==> config.mk <==
export PLATFORM = asap7
export DESIGN_NAME = corner_requester
export DESIGN_NICKNAME = d
export VERILOG_FILES = /design/src/rtl/rect_pkg.sv /design/src/rtl/corner_order_check.sv /design/src/rtl/corner_requester.sv
export SDC_FILE = /design/constraint.sdc
export NUM_CORES = 1
export LEC_CHECK = 0
export BUFFER_PORTS_ARGS = -buffer_cell BUFx2_ASAP7_75t_R
export CAP_MARGIN = 20
export CORE_ASPECT_RATIO = 0.75
export CORE_MARGIN = 1
export CORE_UTILIZATION = 58
export CORNER = WC
export DETAILED_ROUTE_END_ITERATION = 6
export PLACE_DENSITY = 0.8
export SYNTH_ARGS = -nofsm -noshare
export SYNTH_HDL_FRONTEND = slang
export SYNTH_SLANG_ARGS = --single-unit
==> constraint.sdc <==
# times in ps, capacitances in fF
create_clock -name clk -period 614 [get_ports clk]
set_input_delay 122.8 -clock clk [delete_from_list [all_inputs] [get_ports clk]]
set_output_delay 122.8 -clock clk [all_outputs]
set_load 5 [all_outputs]
==> src/rtl/rect_pkg.sv <==
// Shared definitions for the corner requester and the rectilinearization path:
// corner indices, corner-bus slice offsets and the requester state encoding.
package rect_pkg;

  localparam int unsigned COORD_W = 10;
  localparam int unsigned NUM_CORNERS = 4;

  localparam logic [1:0] CORNER_TL = 2'd0;
  localparam logic [1:0] CORNER_TR = 2'd1;
  localparam logic [1:0] CORNER_BL = 2'd2;
  localparam logic [1:0] CORNER_BR = 2'd3;

  // Bus is packed MSB first as x0,y0,x1,y1,x2,y2,x3,y3.
  function automatic int unsigned corner_x_lsb(input logic [1:0] idx, input int unsigned w);
    return (32'd7 - 32'd2 * 32'(idx)) * w;
  endfunction

  function automatic int unsigned corner_y_lsb(input logic [1:0] idx, input int unsigned w);
    return (32'd6 - 32'd2 * 32'(idx)) * w;
  endfunction

  localparam int unsigned X0_LSB = 7 * COORD_W;
  localparam int unsigned Y0_LSB = 6 * COORD_W;
  localparam int unsigned X1_LSB = 5 * COORD_W;
  localparam int unsigned Y1_LSB = 4 * COORD_W;
  localparam int unsigned X2_LSB = 3 * COORD_W;
  localparam int unsigned Y2_LSB = 2 * COORD_W;
  localparam int unsigned X3_LSB = 1 * COORD_W;
  localparam int unsigned Y3_LSB = 0;

  typedef enum logic [2:0] {
    ST_IDLE   = 3'd0,
    ST_REQ    = 3'd1,
    ST_WAIT   = 3'd2,
    ST_CHECK  = 3'd3,
    ST_STREAM = 3'd4
  } req_state_e;

endpackage

==> src/rtl/corner_order_check.sv <==
// Combinational sanity check of corner geometry: TL left of TR, BL left of BR,
// TL above BL and TR above BR (unsigned, strict).
module corner_order_check
  import rect_pkg::*;
#(
  parameter int unsigned COORD_W = rect_pkg::COORD_W
) (
  input  logic [8*COORD_W-1:0] corners,
  output logic                 ok
);

  logic [COORD_W-1:0] x_tl, x_tr, x_bl, x_br;
  logic [COORD_W-1:0] y_tl, y_tr, y_bl, y_br;

  assign x_tl = corners[corner_x_lsb(CORNER_TL, COORD_W) +: COORD_W];
  assign x_tr = corners[corner_x_lsb(CORNER_TR, COORD_W) +: COORD_W];
  assign x_bl = corners[corner_x_lsb(CORNER_BL, COORD_W) +: COORD_W];
  assign x_br = corners[corner_x_lsb(CORNER_BR, COORD_W) +: COORD_W];
  assign y_tl = corners[corner_y_lsb(CORNER_TL, COORD_W) +: COORD_W];
  assign y_tr = corners[corner_y_lsb(CORNER_TR, COORD_W) +: COORD_W];
  assign y_bl = corners[corner_y_lsb(CORNER_BL, COORD_W) +: COORD_W];
  assign y_br = corners[corner_y_lsb(CORNER_BR, COORD_W) +: COORD_W];

  assign ok = (x_tl < x_tr) && (x_bl < x_br) && (y_tl < y_bl) && (y_tr < y_br);

endmodule

==> src/rtl/corner_requester.sv <==
// Drives the corner detector start/done handshake with a timeout, checks the
// captured corner ordering and streams the four corners over valid/ready.
module corner_requester
  import rect_pkg::*;
#(
  parameter int unsigned COORD_W = rect_pkg::COORD_W,
  parameter int unsigned TIMEOUT = 1024
) (
  input  logic                 clk,
  input  logic                 rst_n,
  input  logic                 frame_go,
  output logic                 det_start,
  input  logic                 det_done,
  input  logic [8*COORD_W-1:0] det_corners,
  output logic                 busy,
  output logic                 corner_valid,
  input  logic                 corner_ready,
  output logic [1:0]           corner_idx,
  output logic [COORD_W-1:0]   corner_x,
  output logic [COORD_W-1:0]   corner_y,
  output logic                 corner_last,
  output logic                 err_timeout,
  output logic                 err_order
);

  localparam int unsigned BUS_W = 8 * COORD_W;
  localparam int unsigned CNT_W = $clog2(TIMEOUT);
  localparam logic [CNT_W-1:0] CNT_LAST = CNT_W'(TIMEOUT - 1);

  req_state_e         state_q, state_d;
  logic [CNT_W-1:0]   cnt_q, cnt_d;
  logic [BUS_W-1:0]   cap_q, cap_d;
  logic               det_start_q, det_start_d;
  logic               busy_q, busy_d;
  logic               valid_q, valid_d;
  logic [1:0]         idx_q, idx_d;
  logic [COORD_W-1:0] x_q, x_d;
  logic [COORD_W-1:0] y_q, y_d;
  logic               last_q, last_d;
  logic               err_to_q, err_to_d;
  logic               err_or_q, err_or_d;

  logic               order_ok;
  logic [1:0]         next_idx;
  logic [COORD_W-1:0] slot_x [NUM_CORNERS];
  logic [COORD_W-1:0] slot_y [NUM_CORNERS];

  corner_order_check #(
    .COORD_W (COORD_W)
  ) u_order_check (
    .corners (cap_q),
    .ok      (order_ok)
  );

  for (genvar g = 0; g < NUM_CORNERS; g++) begin : g_slot
    assign slot_x[g] = cap_q[corner_x_lsb(2'(g), COORD_W) +: COORD_W];
    assign slot_y[g] = cap_q[corner_y_lsb(2'(g), COORD_W) +: COORD_W];
  end

  assign next_idx = idx_q + 2'd1;

  always_comb begin
    state_d     = state_q;
    cnt_d       = cnt_q;
    cap_d       = cap_q;
    det_start_d = 1'b0;
    valid_d     = 1'b0;
    idx_d       = idx_q;
    x_d         = x_q;
    y_d         = y_q;
    last_d      = 1'b0;
    err_to_d    = 1'b0;
    err_or_d    = 1'b0;

    unique case (state_q)
      ST_IDLE: begin
        if (frame_go) begin
          state_d     = ST_REQ;
          det_start_d = 1'b1;
        end
      end
      ST_REQ: begin
        cnt_d   = '0;
        state_d = ST_WAIT;
      end
      ST_WAIT: begin
        // A done on the final count takes priority over the timeout.
        if (det_done) begin
          cap_d   = det_corners;
          state_d = ST_CHECK;
        end else if (cnt_q == CNT_LAST) begin
          err_to_d = 1'b1;
          state_d  = ST_IDLE;
        end else begin
          cnt_d = cnt_q + CNT_W'(1);
        end
      end
      ST_CHECK: begin
        if (!order_ok) begin
          err_or_d = 1'b1;
          state_d  = ST_IDLE;
        end else begin
          state_d = ST_STREAM;
          valid_d = 1'b1;
          idx_d   = CORNER_TL;
          x_d     = slot_x[CORNER_TL];
          y_d     = slot_y[CORNER_TL];
        end
      end
      ST_STREAM: begin
        valid_d = 1'b1;
        last_d  = last_q;
        if (corner_ready) begin
          if (idx_q == CORNER_BR) begin
            valid_d = 1'b0;
            last_d  = 1'b0;
            state_d = ST_IDLE;
          end else begin
            idx_d  = next_idx;
            x_d    = slot_x[next_idx];
            y_d    = slot_y[next_idx];
            last_d = (next_idx == CORNER_BR);
          end
        end
      end
      default: state_d = ST_IDLE;
    endcase

    busy_d = (state_d != ST_IDLE);
  end

  always_ff @(posedge clk or negedge rst_n) begin
    if (!rst_n) begin
      state_q     <= ST_IDLE;
      cnt_q       <= '0;
      cap_q       <= '0;
      det_start_q <= 1'b0;
      busy_q      <= 1'b0;
      valid_q     <= 1'b0;
      idx_q       <= '0;
      x_q         <= '0;
      y_q         <= '0;
      last_q      <= 1'b0;
      err_to_q    <= 1'b0;
      err_or_q    <= 1'b0;
    end else begin
      state_q     <= state_d;
      cnt_q       <= cnt_d;
      cap_q       <= cap_d;
      det_start_q <= det_start_d;
      busy_q      <= busy_d;
      valid_q     <= valid_d;
      idx_q       <= idx_d;
      x_q         <= x_d;
      y_q         <= y_d;
      last_q      <= last_d;
      err_to_q    <= err_to_d;
      err_or_q    <= err_or_d;
    end
  end

  assign det_start    = det_start_q;
  assign busy         = busy_q;
  assign corner_valid = valid_q;
  assign corner_idx   = idx_q;
  assign corner_x     = x_q;
  assign corner_y     = y_q;
  assign corner_last  = last_q;
  assign err_timeout  = err_to_q;
  assign err_order    = err_or_q;

endmodule

==> Word level (Yosys, flattened, before mapping) <==
Cells that the tools add are included.
{ "word_totals": {"ff_bits": 121, "inputBits": 85, "word_cells": 84} }
{ "op_classes": {"add_sub_neg": 2, "n_lt_le_gt_ge": 5, "n_eq_ne": 12, "muxes": 42, "bitwise_logic": 1, "n_reduce_logical": 10} }
{ "ops": {"columns": ["operator", "n"], "rows": [
  ["$mux 10", 12],
  ["$pmux 10 s2", 3],
  ["$bmux 10 s2", 2],
  ["$lt 10x10->1", 4],
  ["$mux 3", 6],
  ["$pmux 3 s5", 1],
  ["$mux 1", 13],
  ["$add 10x1->10 const B", 1],
  ["$eq 10x10->1 const B", 1],
  ["$ne 2x2->1 const B", 5],
  ["$eq 3x2->1 const B", 2],
  ["$mux 2", 3],
  ["$eq 2x2->1 const B", 2],
  ["$pmux 2 s2", 1],
  ["$reduce_and 4->1", 1],
  ["$reduce_bool 2->1", 2],
  ["$eq 3x1->1 const B", 1],
  ["$eq 3x3->1 const B", 1],
  ["$ge 3x3->1 const B", 1],
  ["$logic_and 1x1->1", 3],
  ["$logic_not 3->1", 1],
  ["$not 2->3", 1],
  ["$reduce_and 3->1", 1],
  ["$reduce_bool 3->1", 1],
  ["3 further kinds", 3]
]} }

==> Longest topological paths before layout <==
Gate-level depths: netlist of the first run.
{ "depth": {"ltp_word": 8, "mapped_depth": 9, "mapped_depth_nobuf": 7} }

==> Hierarchy <==
From an unflattened synthesis of the first run, not the netlist that was laid out.
{ "hier_totals": {"hier_cells": 726, "area_unflattened_um2": 97.759} }
{ "by_module_without_submodules": {"columns": ["mod", "instances", "cells_per_inst", "area_each_um2"], "rows": [
  ["corner_requester", 1, 612, 86.868],
  ["corner_order_check", 1, 114, 10.891]
]} }

==> Least setup slack after synthesis of the first run <==
OpenSTA, ideal clock, no wires.
{ "synth_path": {"kind": "reg-to-reg", "from": "register cap_q[59]", "to": "register y_q[3], in the netlist corner_y[3]", "setup_time_ps": 34.2, "arrival_time_ps": 505.7, "path_slack_ps": 74.0, "stages_incl_launch_ff": 9, "path_buffers": 1, "period_less_slack_ps": 540.0, "path_cell_list": "DFFASRHQNx1 > XNOR2x1 > AO33x2 > AO221x1 > OR4x1 > OR4x1 > OAI21x1 > BUFx3 > AO22x2"} }
{ "synth_between": {"elab_chain_cells": 6} }
{ "synth_rtl": {"columns": ["element", "line", "rtl"], "rows": [
  ["start: declaration", "corner_requester.sv:32", "logic [BUS_W-1:0] cap_q, cap_d;"],
  ["start signal: assignment", "corner_requester.sv:149", "cap_q <= cap_d;"],
  ["$lt 10x10->1", "corner_order_check.sv:24", "assign ok = (x_tl < x_tr) && (x_bl < x_br) && (y_tl < y_bl) && (y_tr < y_br);"],
  ["$logic_and 1x1->1 (3 in a row)", "corner_order_check.sv:24", null],
  ["$ne 2x2->1 (no source line)", null, null],
  ["$reduce_and 4->1 (no source line)", null, null],
  ["end signal: assignment", "corner_requester.sv:155", "y_q <= y_d;"],
  ["end: declaration", "corner_requester.sv:38", "logic [COORD_W-1:0] y_q, y_d;"]
]} }
Every way passes these cells.
A chain may end at the register's enable or synchronous reset.

==> Worst setup path in the final report of the first run <==
{ "layout_path": {"from": "register cap_q[79]", "to": "register y_q[2], in the netlist corner_y[2]"} }
Same word-level chain as after synthesis.

==> out/results.txt, run 1 <==
Initial Util: 59.44%
final-report hold violation count: 0
Die Wd: 17.10 um
CP Data Required Time: 703 ps
Core ar.: 166.8 um^2
setup_tns: 0 ps
period utilization: 95.05%
run status: complete, no violations
Post-Syn Area: 99.13 um^2
fin crit period: 583.6 ps
asr flop ratio synth: 100.0%
Sw Share: 37.26%
antenna viol nets, final: 0
internal power: 0.7188 mW
Vert. Die Dim: 13.32 um
share of power burned in registers: 32.4%
RSZ-0062 raised after global routing: false
Simple-Gate Fraction of Synth Area: 17.38%
M4 routed WL: 345 um
YS warnings: 1
P&R area growth vs syn: 19.18%
# DRC: 0
DP HPWL: 1.572 mm
fraction of layout cells with a size suffix above 1: 36.85%
1st-iter DRT viols: 185
CTS Sinks: 120
share of the yosys chip area belonging to registers: 45.89%
worst-path fanout max: 9
Max Clk Rate: 1714 MHz
largest net degree at the start of global routing: 87
maxcap violations: 0
# fillers: 868
main combinational cell family by area after synthesis: compound AO/OA/AOI/OAI gates
die area: 227.7 um^2
synth unique cells: 42
root buf cell: BUFx4
PwrDens: 9713 nW/um^2
CTS tree: built
final antenna diode count: 0
Clock Path Buffers: 2
Peak VDD IR: 5.723 mV
gr ovfl total: 0
DR vias/cell: 7.233
commonest non-fill, non-tap cell in the layout: BUFx2
WL M2: 784 um
GRT Util Overall: 11.61%
worst hold path class: input pin to register
DRT Pass-1 Iters: 4
H-tree depth: 4
combinational fraction of design power: 50.0%
worst hold slack: 29.35 ps
adder-cell share of the synthesized area: 0.1324%
Setup crit end kind: register
switching pwr: 0.4276 mW
vias in the first global route: 6531
Vias: 7305
final setup violation count: 0
Worst-Skew Late Latency: 124 ps
Worst Tran Pin Value: 282.2 ps
I/O Buffers: 112
final WL: 2.134 mm
row count: 41
worst path arrival time: 673 ps
Wirelength per Cell: 2.113 um
Synth Instances: 691
startpoint types: register
most frequent cells in the layout: BUFx2 (124), DFFASRHQNx1 (120), TIEHIx1 (120), AO21x1 (112), AND2x2 (90)
area of the multi-input gates: 46.48 um^2
first-pass GRT wire length: 3.355 mm
FF+latch count, synth: 120
Final Skew: 8.459 ps
Final GP Congestion: 0.5789
DR top layer: M5
max_slew headroom: 11.83%
storage element area: 45.49 um^2
critical path class: register to register
CTS clock-pin slew for the worst setup and hold paths: 21 ps
hold depth: 2
I/O Pins: 113
static leakage: 1144 nW
syn_area_per_cell: 0.1435 um^2
Compound-Gate Fraction of Synth Area: 26.59%
cts repair resizes: 0
xor/xnor share of the synthesized area: 2.780%
R2R cell count: 8
top_reg_cell synth: DFFASRHQNx1
Clk pwr share: 17.6%
fin. max-slew vios: 0
net count reported at finish: 1002
M3 wire len: 942 um
CTS buffer count: 17
## cell type report
cell class	count	area share (%)
Multi-Input combinational cell	445	39.34
Timing Repair Buffer	128	8.120
Sequential cell	120	38.50
Clock inverter	4	0.2838
Clock buffer	26	4.134
Inverter	85	3.147
Tap cell	82	2.024
Tie cell	120	4.443
## state kept, by name, summed over array words and instances, names as in the netlist, 2 cells and up
name / flops
corner_idx: 2
corner_y: 10
state_q: 3
corner_x: 10
cnt_q: 10
cap_q: 80
## critical path, cell delays in order, from the launching register on
cell and delay (ps):
DFFASRHQNx1 109, XNOR2x1 48, AO33x2 67, AO221x1 50, OR4x1 64, OR4x1 70
OAI21x1 57, BUFx6f 48, AO22x2 34
## timing repair
item / CTS / global route
setup endpoints to repair: 0 / 9
hold buffers: 0 / 0
setup buffers: 0 / 2
## cells by family (layout without fill, tap and decap cells)
logic type	count (synthesis)	in the layout
flops	120	120
fa+ha+maj	1	1
xor+xnor	17	17
compound gates	234	234
buf+inv	125	243
other cells	1	120
simple gates	193	193
## power groups by stage
stage / combinational (mW) / sequential (mW) / clock (mW)
floorplan: 0.499 / 0.359 / 0
global placement: 0.561 / 0.371 / 0
detailed placement: 0.568 / 0.373 / 0
CTS: 0.571 / 0.371 / 0.202
global route: 0.601 / 0.378 / 0.209
finish: 0.574 / 0.372 / 0.202
## cells in the mapped netlist, types with 4 or more instances
library cell | count | share of area, %
BUFx2 | 35 | 2.6
AND3x1 | 18 | 1.6
OAI21x1 | 5 | 0.59
OA22x2 | 12 | 1.8
AND4x1 | 4 | 0.41
XOR2x2 | 5 | 0.81
AO21x1 | 112 | 9.9
NOR2x1 | 40 | 3.5
NAND2x1 | 10 | 0.88
DFFASRHQNx1 | 120 | 46
AND2x2 | 90 | 7.9
AO22x1 | 10 | 1.3
OR2x2 | 11 | 0.97
AO22x2 | 11 | 1.6
OA21x2 | 26 | 2.7
OA211x2 | 8 | 0.94
AOI22x1 | 28 | 4.1
AO221x1 | 5 | 0.74
INVx1 | 85 | 3.8
OR3x1 | 11 | 0.97
OR4x1 | 5 | 0.51
XNOR2x2 | 10 | 1.6
## path summary, 6_finish.rpt
kind	start	endpoint	slack (ps)
worst max-delay path	cap_q[79]	corner_y[2]	30
worst min register to register	cnt_q[9]	cnt_q[9]	91
worst min-delay path	det_corners[4]	cap_q[4]	29
worst max register to register	cap_q[79]	corner_y[2]	30
max in group asynchronous	rst_n	state_q[2]	392
min in group asynchronous	rst_n	cap_q[13]	40
## metal layers
layer | track usage, % | vias to the layer above
M7 | 0 | -
M6 | 0 | 0
M5 | 2.962 | 0
M4 | 4.609 | 67
M3 | 20.00 | 636
M2 | 30.49 | 3923
M1 | - | 2679
## per-stage QoR
stage	util [%]	cell area (um^2)	cells	total power, mW	setup WS [ps]
2_1_floorplan	-	104.3	810	0.8575	74.03
3_3_place_gp	67.58	112.7	978	0.9324	26.24
3_5_place_dp	67.58	112.7	978	0.9415	16.39
4_1_cts	70.71	117.9	1008	1.144	8.340
5_1_grt	70.84	118.1	1010	1.188	23.81
6_report	70.84	118.1	1010	1.148	30.40
No activity file was read; power rests on OpenSTA's default activity.
==> run 2: changes to the inputs <==
--- a/config.mk
+++ b/config.mk
@@ -8,11 +8,12 @@
 export BUFFER_PORTS_ARGS = -buffer_cell BUFx2_ASAP7_75t_R
 export CAP_MARGIN = 20
 export CORE_ASPECT_RATIO = 0.75
-export CORE_MARGIN = 1
+export CORE_MARGIN = 2.5
 export CORE_UTILIZATION = 58
 export CORNER = WC
 export DETAILED_ROUTE_END_ITERATION = 6
 export PLACE_DENSITY = 0.8
+export RECOVER_POWER = 50
 export SYNTH_ARGS = -nofsm -noshare
 export SYNTH_HDL_FRONTEND = slang
 export SYNTH_SLANG_ARGS = --single-unit
==> out/results.txt, run 2 (synthesized netlist as in run 1, its figures left out) <==
period utilization: 96.48% (+1.4 points)
die area: 328.0 um^2 (+44%)
combinational fraction of design power: 50.1% (about the same)
final WL: 2.311 mm (+8.3%)
worst-path fanout max: 22 (+13)
crit-path cells: XNOR2x1, AO33x2, AO221x1, OR4x1, OR4x1, OAI21x1, BUFx4f, AO22x2
critical path class: register to register
# DRC: 0 (unchanged)
DRT Pass-1 Iters: 4 (unchanged)
worst hold path class: input pin to register
static leakage: 1129 nW (-1.3%)
CP max stage delay: 114 ps (+5 ps)
fraction of layout cells with a size suffix above 1: 36.72% (-0.14 points)
fin. max-slew vios: 72 (+72)
DP HPWL: 1.743 mm (+11%)
switching pwr: 0.4348 mW (+1.7%)
antenna viol nets, final: 0 (unchanged)
Critical-path top delay cell: DFFASRHQNx1
share of power burned in registers: 32.7% (+0.3 points)
Sw Share: 38.08% (+0.82 points)
most frequent cells in the layout: BUFx2 (121), DFFASRHQNx1 (120), TIEHIx1 (120), AO21x1 (112), AND2x2 (90)
failing checks: max-slew violations
P&R area growth vs syn: 18.69%
internal power: 0.7059 mW (-1.8%)
final antenna diode count: 0 (unchanged)
Die Wd: 20.10 um (+18%)
CTS Sinks: 120 (unchanged)
root buf cell: BUFx4
1st-iter DRT viols: 237 (+28%)
Initial Util: 59.65% (+0.21 points)
I/O Pins: 113 (unchanged)
Final Skew: 8.136 ps (-0.3232 ps)
commonest non-fill, non-tap cell in the layout: BUFx2
final-report hold violation count: 0 (unchanged)
gr ovfl total: 0 (unchanged)
H-tree depth: 4 (unchanged)
Vert. Die Dim: 16.32 um (+23%)
vias in the first global route: 6545 (+0.21%)
Worst Tran Pin Value: 499.1 ps (+216.9 ps)
maxcap violations: 0 (unchanged)
net count reported at finish: 998 (-0.40%)
first-pass GRT wire length: 3.581 mm (+6.7%)
Biggest register: cap_q
Max Clk Rate: 1688 MHz (-1.5%)
final setup violation count: 0 (unchanged)
startpoint types: register
Core ar.: 166.2 um^2 (-0.36%)
Clock Path Buffers: 2 (unchanged)
# fillers: 846 (-2.5%)
setup_tns: 0 ps (unchanged)
final core utilization: 70.80% (about the same)
Final GP Congestion: 0.5693 (-1.7%)
CP dominant cell by count: OR4x1
max_slew headroom: -55.97% (-68 points)
DR vias/cell: 7.270 (+0.51%)
run status: finished with violations
Clk pwr share: 17.2% (-0.4 points)
row count: 41 (unchanged)
CTS tree: built
# hold bufs at CTS: 0 (unchanged)
CTS buffer count: 17 (unchanged)
CP Data Required Time: 703 ps (about the same)
Wirelength per Cell: 2.293 um (+8.5%)
Peak VDD IR: 5.428 mV (-5.1%)
Vias: 7328 (+0.31%)
RSZ-0062 raised after global routing: false
I/O Buffers: 112 (unchanged)
max reg flops: 80 (unchanged)
largest net degree at the start of global routing: 72 (-17%)
worst path arrival time: 682 ps (+9 ps)
Setup crit end kind: register
worst hold slack: 25.92 ps (-3.424 ps)
fin crit period: 592.4 ps (+8.760 ps)
CTS clock-pin slew for the worst setup and hold paths: 22 ps (about the same)
PwrDens: 9704 nW/um^2 (about the same)
Worst-Skew Late Latency: 124 ps (about the same)
GRT Util Overall: 8.431% (-3.2 points)
[run 2: cell types whose count changed in the layout (fill, tap and decap cells not counted)]
| cell | previous run | this run |
|---|---|---|
| BUFx6f | 2 | 1 |
| INVx4 | 3 | 4 |
| BUFx2 | 124 | 121 |
| BUFx3 | 2 | 1 |
| BUFx8 | 2 | 4 |
| BUFx4f | 0 | 1 |
| INVx3 | 1 | 3 |
| BUFx10 | 21 | 17 |
| INVx5 | 0 | 2 |
| BUFx5 | 2 | 1 |
[run 2: power by group through the flow]
stage | registers, mW | clock network (mW) | logic [mW]
2_1_floorplan | 0.359 | 0 | 0.499
3_3_place_gp | 0.372 | 0 | 0.561
3_5_place_dp | 0.374 | 0 | 0.568
4_1_cts | 0.372 | 0.197 | 0.570
5_1_grt | 0.379 | 0.204 | 0.600
6_report | 0.373 | 0.196 | 0.572
[run 2: cell type report]
class	count	area [um^2]	share of cell area, %
Tie cell	120	5.249	4.461
Tap cell	82	2.391	2.032
Multi-Input combinational cell	445	46.48	39.50
Inverter	85	3.718	3.160
Clock inverter	9	0.7727	0.6568
Sequential cell	120	45.49	38.66
Clock buffer	23	4.345	3.693
Timing Repair Buffer	124	9.215	7.831
[run 2: critical path: cells and delay by family (launching register included)]
family | cells | cell delay, ps
AND/OR/NAND/NOR | 2 | 135
AO/OA/AOI/OAI | 4 | 192
XOR/XNOR | 1 | 52
buffers and inverters | 1 | 57
flip-flops | 1 | 114
[run 2: timing repair]
item | 4_1_cts | 5_1_grt
setup endpoints to repair | 0 | 12
setup buffers | 0 | 0
gates resized for setup | 0 | 1
[run 2: metrics by stage]
step / instances / power [mW] / area (um^2) / worst slack, ps
after global placement: 976 / 0.9329 / 112.6 / 35.64
after floorplan: 810 / 0.8575 / 104.3 / 74.03
after CTS: 1008 / 1.138 / 117.7 / 19.44
after detailed placement: 976 / 0.9418 / 112.6 / 27.15
after global routing: 1008 / 1.183 / 117.7 / 8.359
final: 1008 / 1.142 / 117.7 / 21.64
[run 2: path summary, 6_finish.rpt]
| kind | from | end | slack, ps | cells after the start |
|---|---|---|---|---|
| max in group asynchronous | rst_n | cap_q[21] | 219 | 2 |
| hold reg to reg | cnt_q[9] | cnt_q[9] | 87 | 1 |
| min in group asynchronous | rst_n | cap_q[60] | 109 | 1 |
| setup / recovery | cap_q[59] | corner_y[3] | 22 | 8 |
| hold / removal | frame_go | det_start | 26 | 2 |
| setup reg to reg | cap_q[59] | corner_y[3] | 22 | 8 |
[run 2: routing by layer]
layer / GRT usage, % / vias up / wire length (um)
M1: - / 2673 / -
M3: 14.47 / 628 / 973
M7: 0 / - / 0
M5: 2.921 / 2 / 114
M2: 20.49 / 3940 / 853
M6: 0 / 0 / 0
M4: 3.786 / 85 / 370
==> run 3: changes to the inputs <==
--- a/config.mk
+++ b/config.mk
@@ -9,10 +9,10 @@
 export CAP_MARGIN = 20
 export CORE_ASPECT_RATIO = 0.75
 export CORE_MARGIN = 2.5
-export CORE_UTILIZATION = 58
+export CORE_UTILIZATION = 53
 export CORNER = WC
 export DETAILED_ROUTE_END_ITERATION = 6
-export PLACE_DENSITY = 0.8
+export PLACE_DENSITY = 0.77
 export RECOVER_POWER = 50
 export SYNTH_ARGS = -nofsm -noshare
 export SYNTH_HDL_FRONTEND = slang
==> constraint.sdc (replaced) <==
# times in ps, capacitances in fF
create_clock -name clk -period 535 [get_ports clk]
set_input_delay 107 -clock clk [delete_from_list [all_inputs] [get_ports clk]]
set_output_delay 107 -clock clk [all_outputs]
set_load 5 [all_outputs]
==> out/results.txt, run 3 (synthesized netlist as in run 1, its figures left out) <==
Final GP Congestion: 0.5565 (-2.2%)
M3 wire len: 919 um (-5.5%)
RSZ-0062 raised after global routing: true
Wirelength per Cell: 2.230 um (-2.7%)
worst path arrival time: 632 ps (-50 ps)
commonest non-fill, non-tap cell in the layout: BUFx2
CTS buffer count: 17 (unchanged)
placed insts: 1003 (+2.8%)
final worst slack: -8.138 ps (-29.78 ps)
failing checks: max-slew violations, negative setup slack
fin. max-slew vios: 56 (-22%)
most frequent cells in the layout: BUFx2 (145), DFFASRHQNx1 (120), TIEHIx1 (120), AO21x1 (112), AND2x2 (90)
DR vias/cell: 7.090 (-2.5%)
PwrDens: 11150 nW/um^2 (+15%)
Worst Tran Pin Value: 379.6 ps (-119.5 ps)
final antenna diode count: 0 (unchanged)
beginning of the critical path: cap_q[49]
gr ovfl total: 0 (unchanged)
Reg2Reg Setup Slack: -8 ps (-30 ps)
Clock Path Buffers: 2 (unchanged)
max reg flops: 80 (unchanged)
Vert. Die Dim: 16.84 um (+3.2%)
WL M2: 857 um (+0.47%)
CTS Sinks: 120 (unchanged)
die area: 350.2 um^2 (+6.8%)
dpl ws: 5.658 ps (-21.49 ps)
P&R area growth vs syn: 21.28%
DRT Pass-1 Iters: 4 (unchanged)
startpoint types: register
switching pwr: 0.4955 mW (+14%)
antenna viol nets, final: 0 (unchanged)
Biggest register: cap_q
Die Wd: 20.79 um (+3.5%)
fraction of layout cells with a size suffix above 1: 38.45% (+1.7 points)
area of the multi-input gates: 46.48 um^2 (unchanged)
Reg2Reg Launch Point: cap_q[49]
I/O Pins: 113 (unchanged)
final-report hold violation count: 0 (unchanged)
CTS tree: built
Clk pwr share: 17.6% (+0.4 points)
# hold bufs at CTS: 0 (unchanged)
max_slew headroom: -18.63% (+37 points)
final setup violation count: 23 (+23)
vias in the first global route: 6516 (-0.44%)
final core utilization: 65.90% (-4.9 points)
Max Clk Rate: 1841 MHz (+9.1%)
Initial Util: 54.34% (-5.3 points)
root buf cell: BUFx4
first-pass GRT wire length: 3.545 mm (-1.0%)
net count reported at finish: 1025 (+2.7%)
H-tree depth: 4 (unchanged)
row count: 43 (+4.9%)
GRT Util Overall: 7.961% (-0.47 points)
fin crit period: 543.1 ps (-49.22 ps)
run status: finished with violations
Setup crit end kind: register
Final Skew: 13.09 ps (+4.956 ps)
static leakage: 1182 nW (+4.6%)
final cell count without fillers: 1038 (+3.0%)
# DRC: 0 (unchanged)
final WL: 2.315 mm (+0.17%)
worst hold path class: input pin to register
hold wc startpoint: det_corners[12]
CP Capture Point: corner_y[3]
maxcap violations: 0 (unchanged)
M4 routed WL: 429 um (+16%)
# fillers: 961 (+14%)
Core ar.: 182.4 um^2 (+9.8%)
1st-iter DRT viols: 316 (+33%)
Sw Share: 36.95% (-1.1 points)
DP HPWL: 1.773 mm (+1.7%)
storage element area: 45.49 um^2 (unchanged)
worst-path fanout max: 18 (-18%)
Vias: 7359 (+0.42%)
CP Data Required Time: 624 ps (-80 ps)
period utilization: 101.5% (+5.0 points)
largest net degree at the start of global routing: 56 (-22%)
R2R cell count: 8 (unchanged)
Peak VDD IR: 5.959 mV (+9.8%)
critical path class: register to register
I/O Buffers: 112 (unchanged)
Worst-Skew Late Latency: 128 ps (+4 ps)
r2r endpoint: corner_y[3]
share of power burned in registers: 31.0% (-1.7 points)
CTS clock-pin slew for the worst setup and hold paths: 21 ps (about the same)
combinational fraction of design power: 51.4% (+1.3 points)
internal power: 0.8443 mW (+20%)
-- run 3: cell count changes in the layout (fill, tap and decap cells not counted) --
cell and delta:
BUFx5 +3, BUFx2 +24, BUFx10 +4, INVx4 -3, INVx5 -2, BUFx6f +2, BUFx8 -1, BUFx4f -1
-- run 3: cell type report --
type / instances / share of cell area (%)
tie: 120 / 4.366
tap: 86 / 2.086
inverter: 85 / 3.092
multi-input combinational: 445 / 38.66
clock inverter: 4 / 0.2547
sequential: 120 / 37.84
timing repair buffer: 151 / 9.495
clock buffer: 27 / 4.208
-- run 3: timing repair --
action                                 4_1_cts  5_1_grt
gates resized for setup                      0        1
setup endpoints to repair                   12       24
pin swaps                                    0        1
setup buffers                                3        1
endpoints found under the hold margin        0        0
-- run 3: metrics by stage --
stage | area (um^2) | setup TNS (ps) | power [mW] | hold WS (ps)
3_3_place_gp | 114.7 | 0 | 1.096 | 84.10
6_report | 120.2 | -130.9 | 1.341 | 10.46
4_1_cts | 120.3 | 0 | 1.340 | 7.070
3_5_place_dp | 114.7 | 0 | 1.102 | 85.07
5_1_grt | 120.2 | -353.7 | 1.390 | 3.831
2_1_floorplan | 104.3 | 0 | 0.9839 | 78.75
-- run 3: power by group through the flow --
stage / Combinational [mW] / Sequential, mW / Clock [mW]
floorplan: 0.572 / 0.412 / 0
global placement: 0.678 / 0.417 / 0
detailed placement: 0.683 / 0.418 / 0
CTS: 0.688 / 0.415 / 0.237
global route: 0.724 / 0.423 / 0.244
finish: 0.689 / 0.416 / 0.236
-- run 3: worst min path at each step --
stage | depth (start not counted) | to | slack [ps]
after floorplan | 0 | busy | 79
after global placement | 1 | cnt_q[9] | 84
after detailed placement | 1 | cnt_q[9] | 85
after CTS | 2 | det_start | 7
after global routing | 2 | det_start | 4
final | 2 | cap_q[12] | 10
-- run 3: worst max-delay path, stage by stage (launching register included) --
cell         delay (ps)
DFFASRHQNx1         103
XNOR2x1              47
AO33x2               63
AO221x1              50
OR4x1                64
OR4x1                72
OAI21x1              27
BUFx6f               42
AO22x2               37
-- run 3: routing by layer --
metal | up-vias | part of all wire (%) | GRT usage (%)
M1 | 2725 | - | -
M2 | 3898 | 37 | 19.97
M3 | 667 | 40 | 12.66
M4 | 69 | 19 | 4.272
M5 | 0 | 4.8 | 2.647
M6 | 0 | 0 | 0
M7 | - | 0 | 0
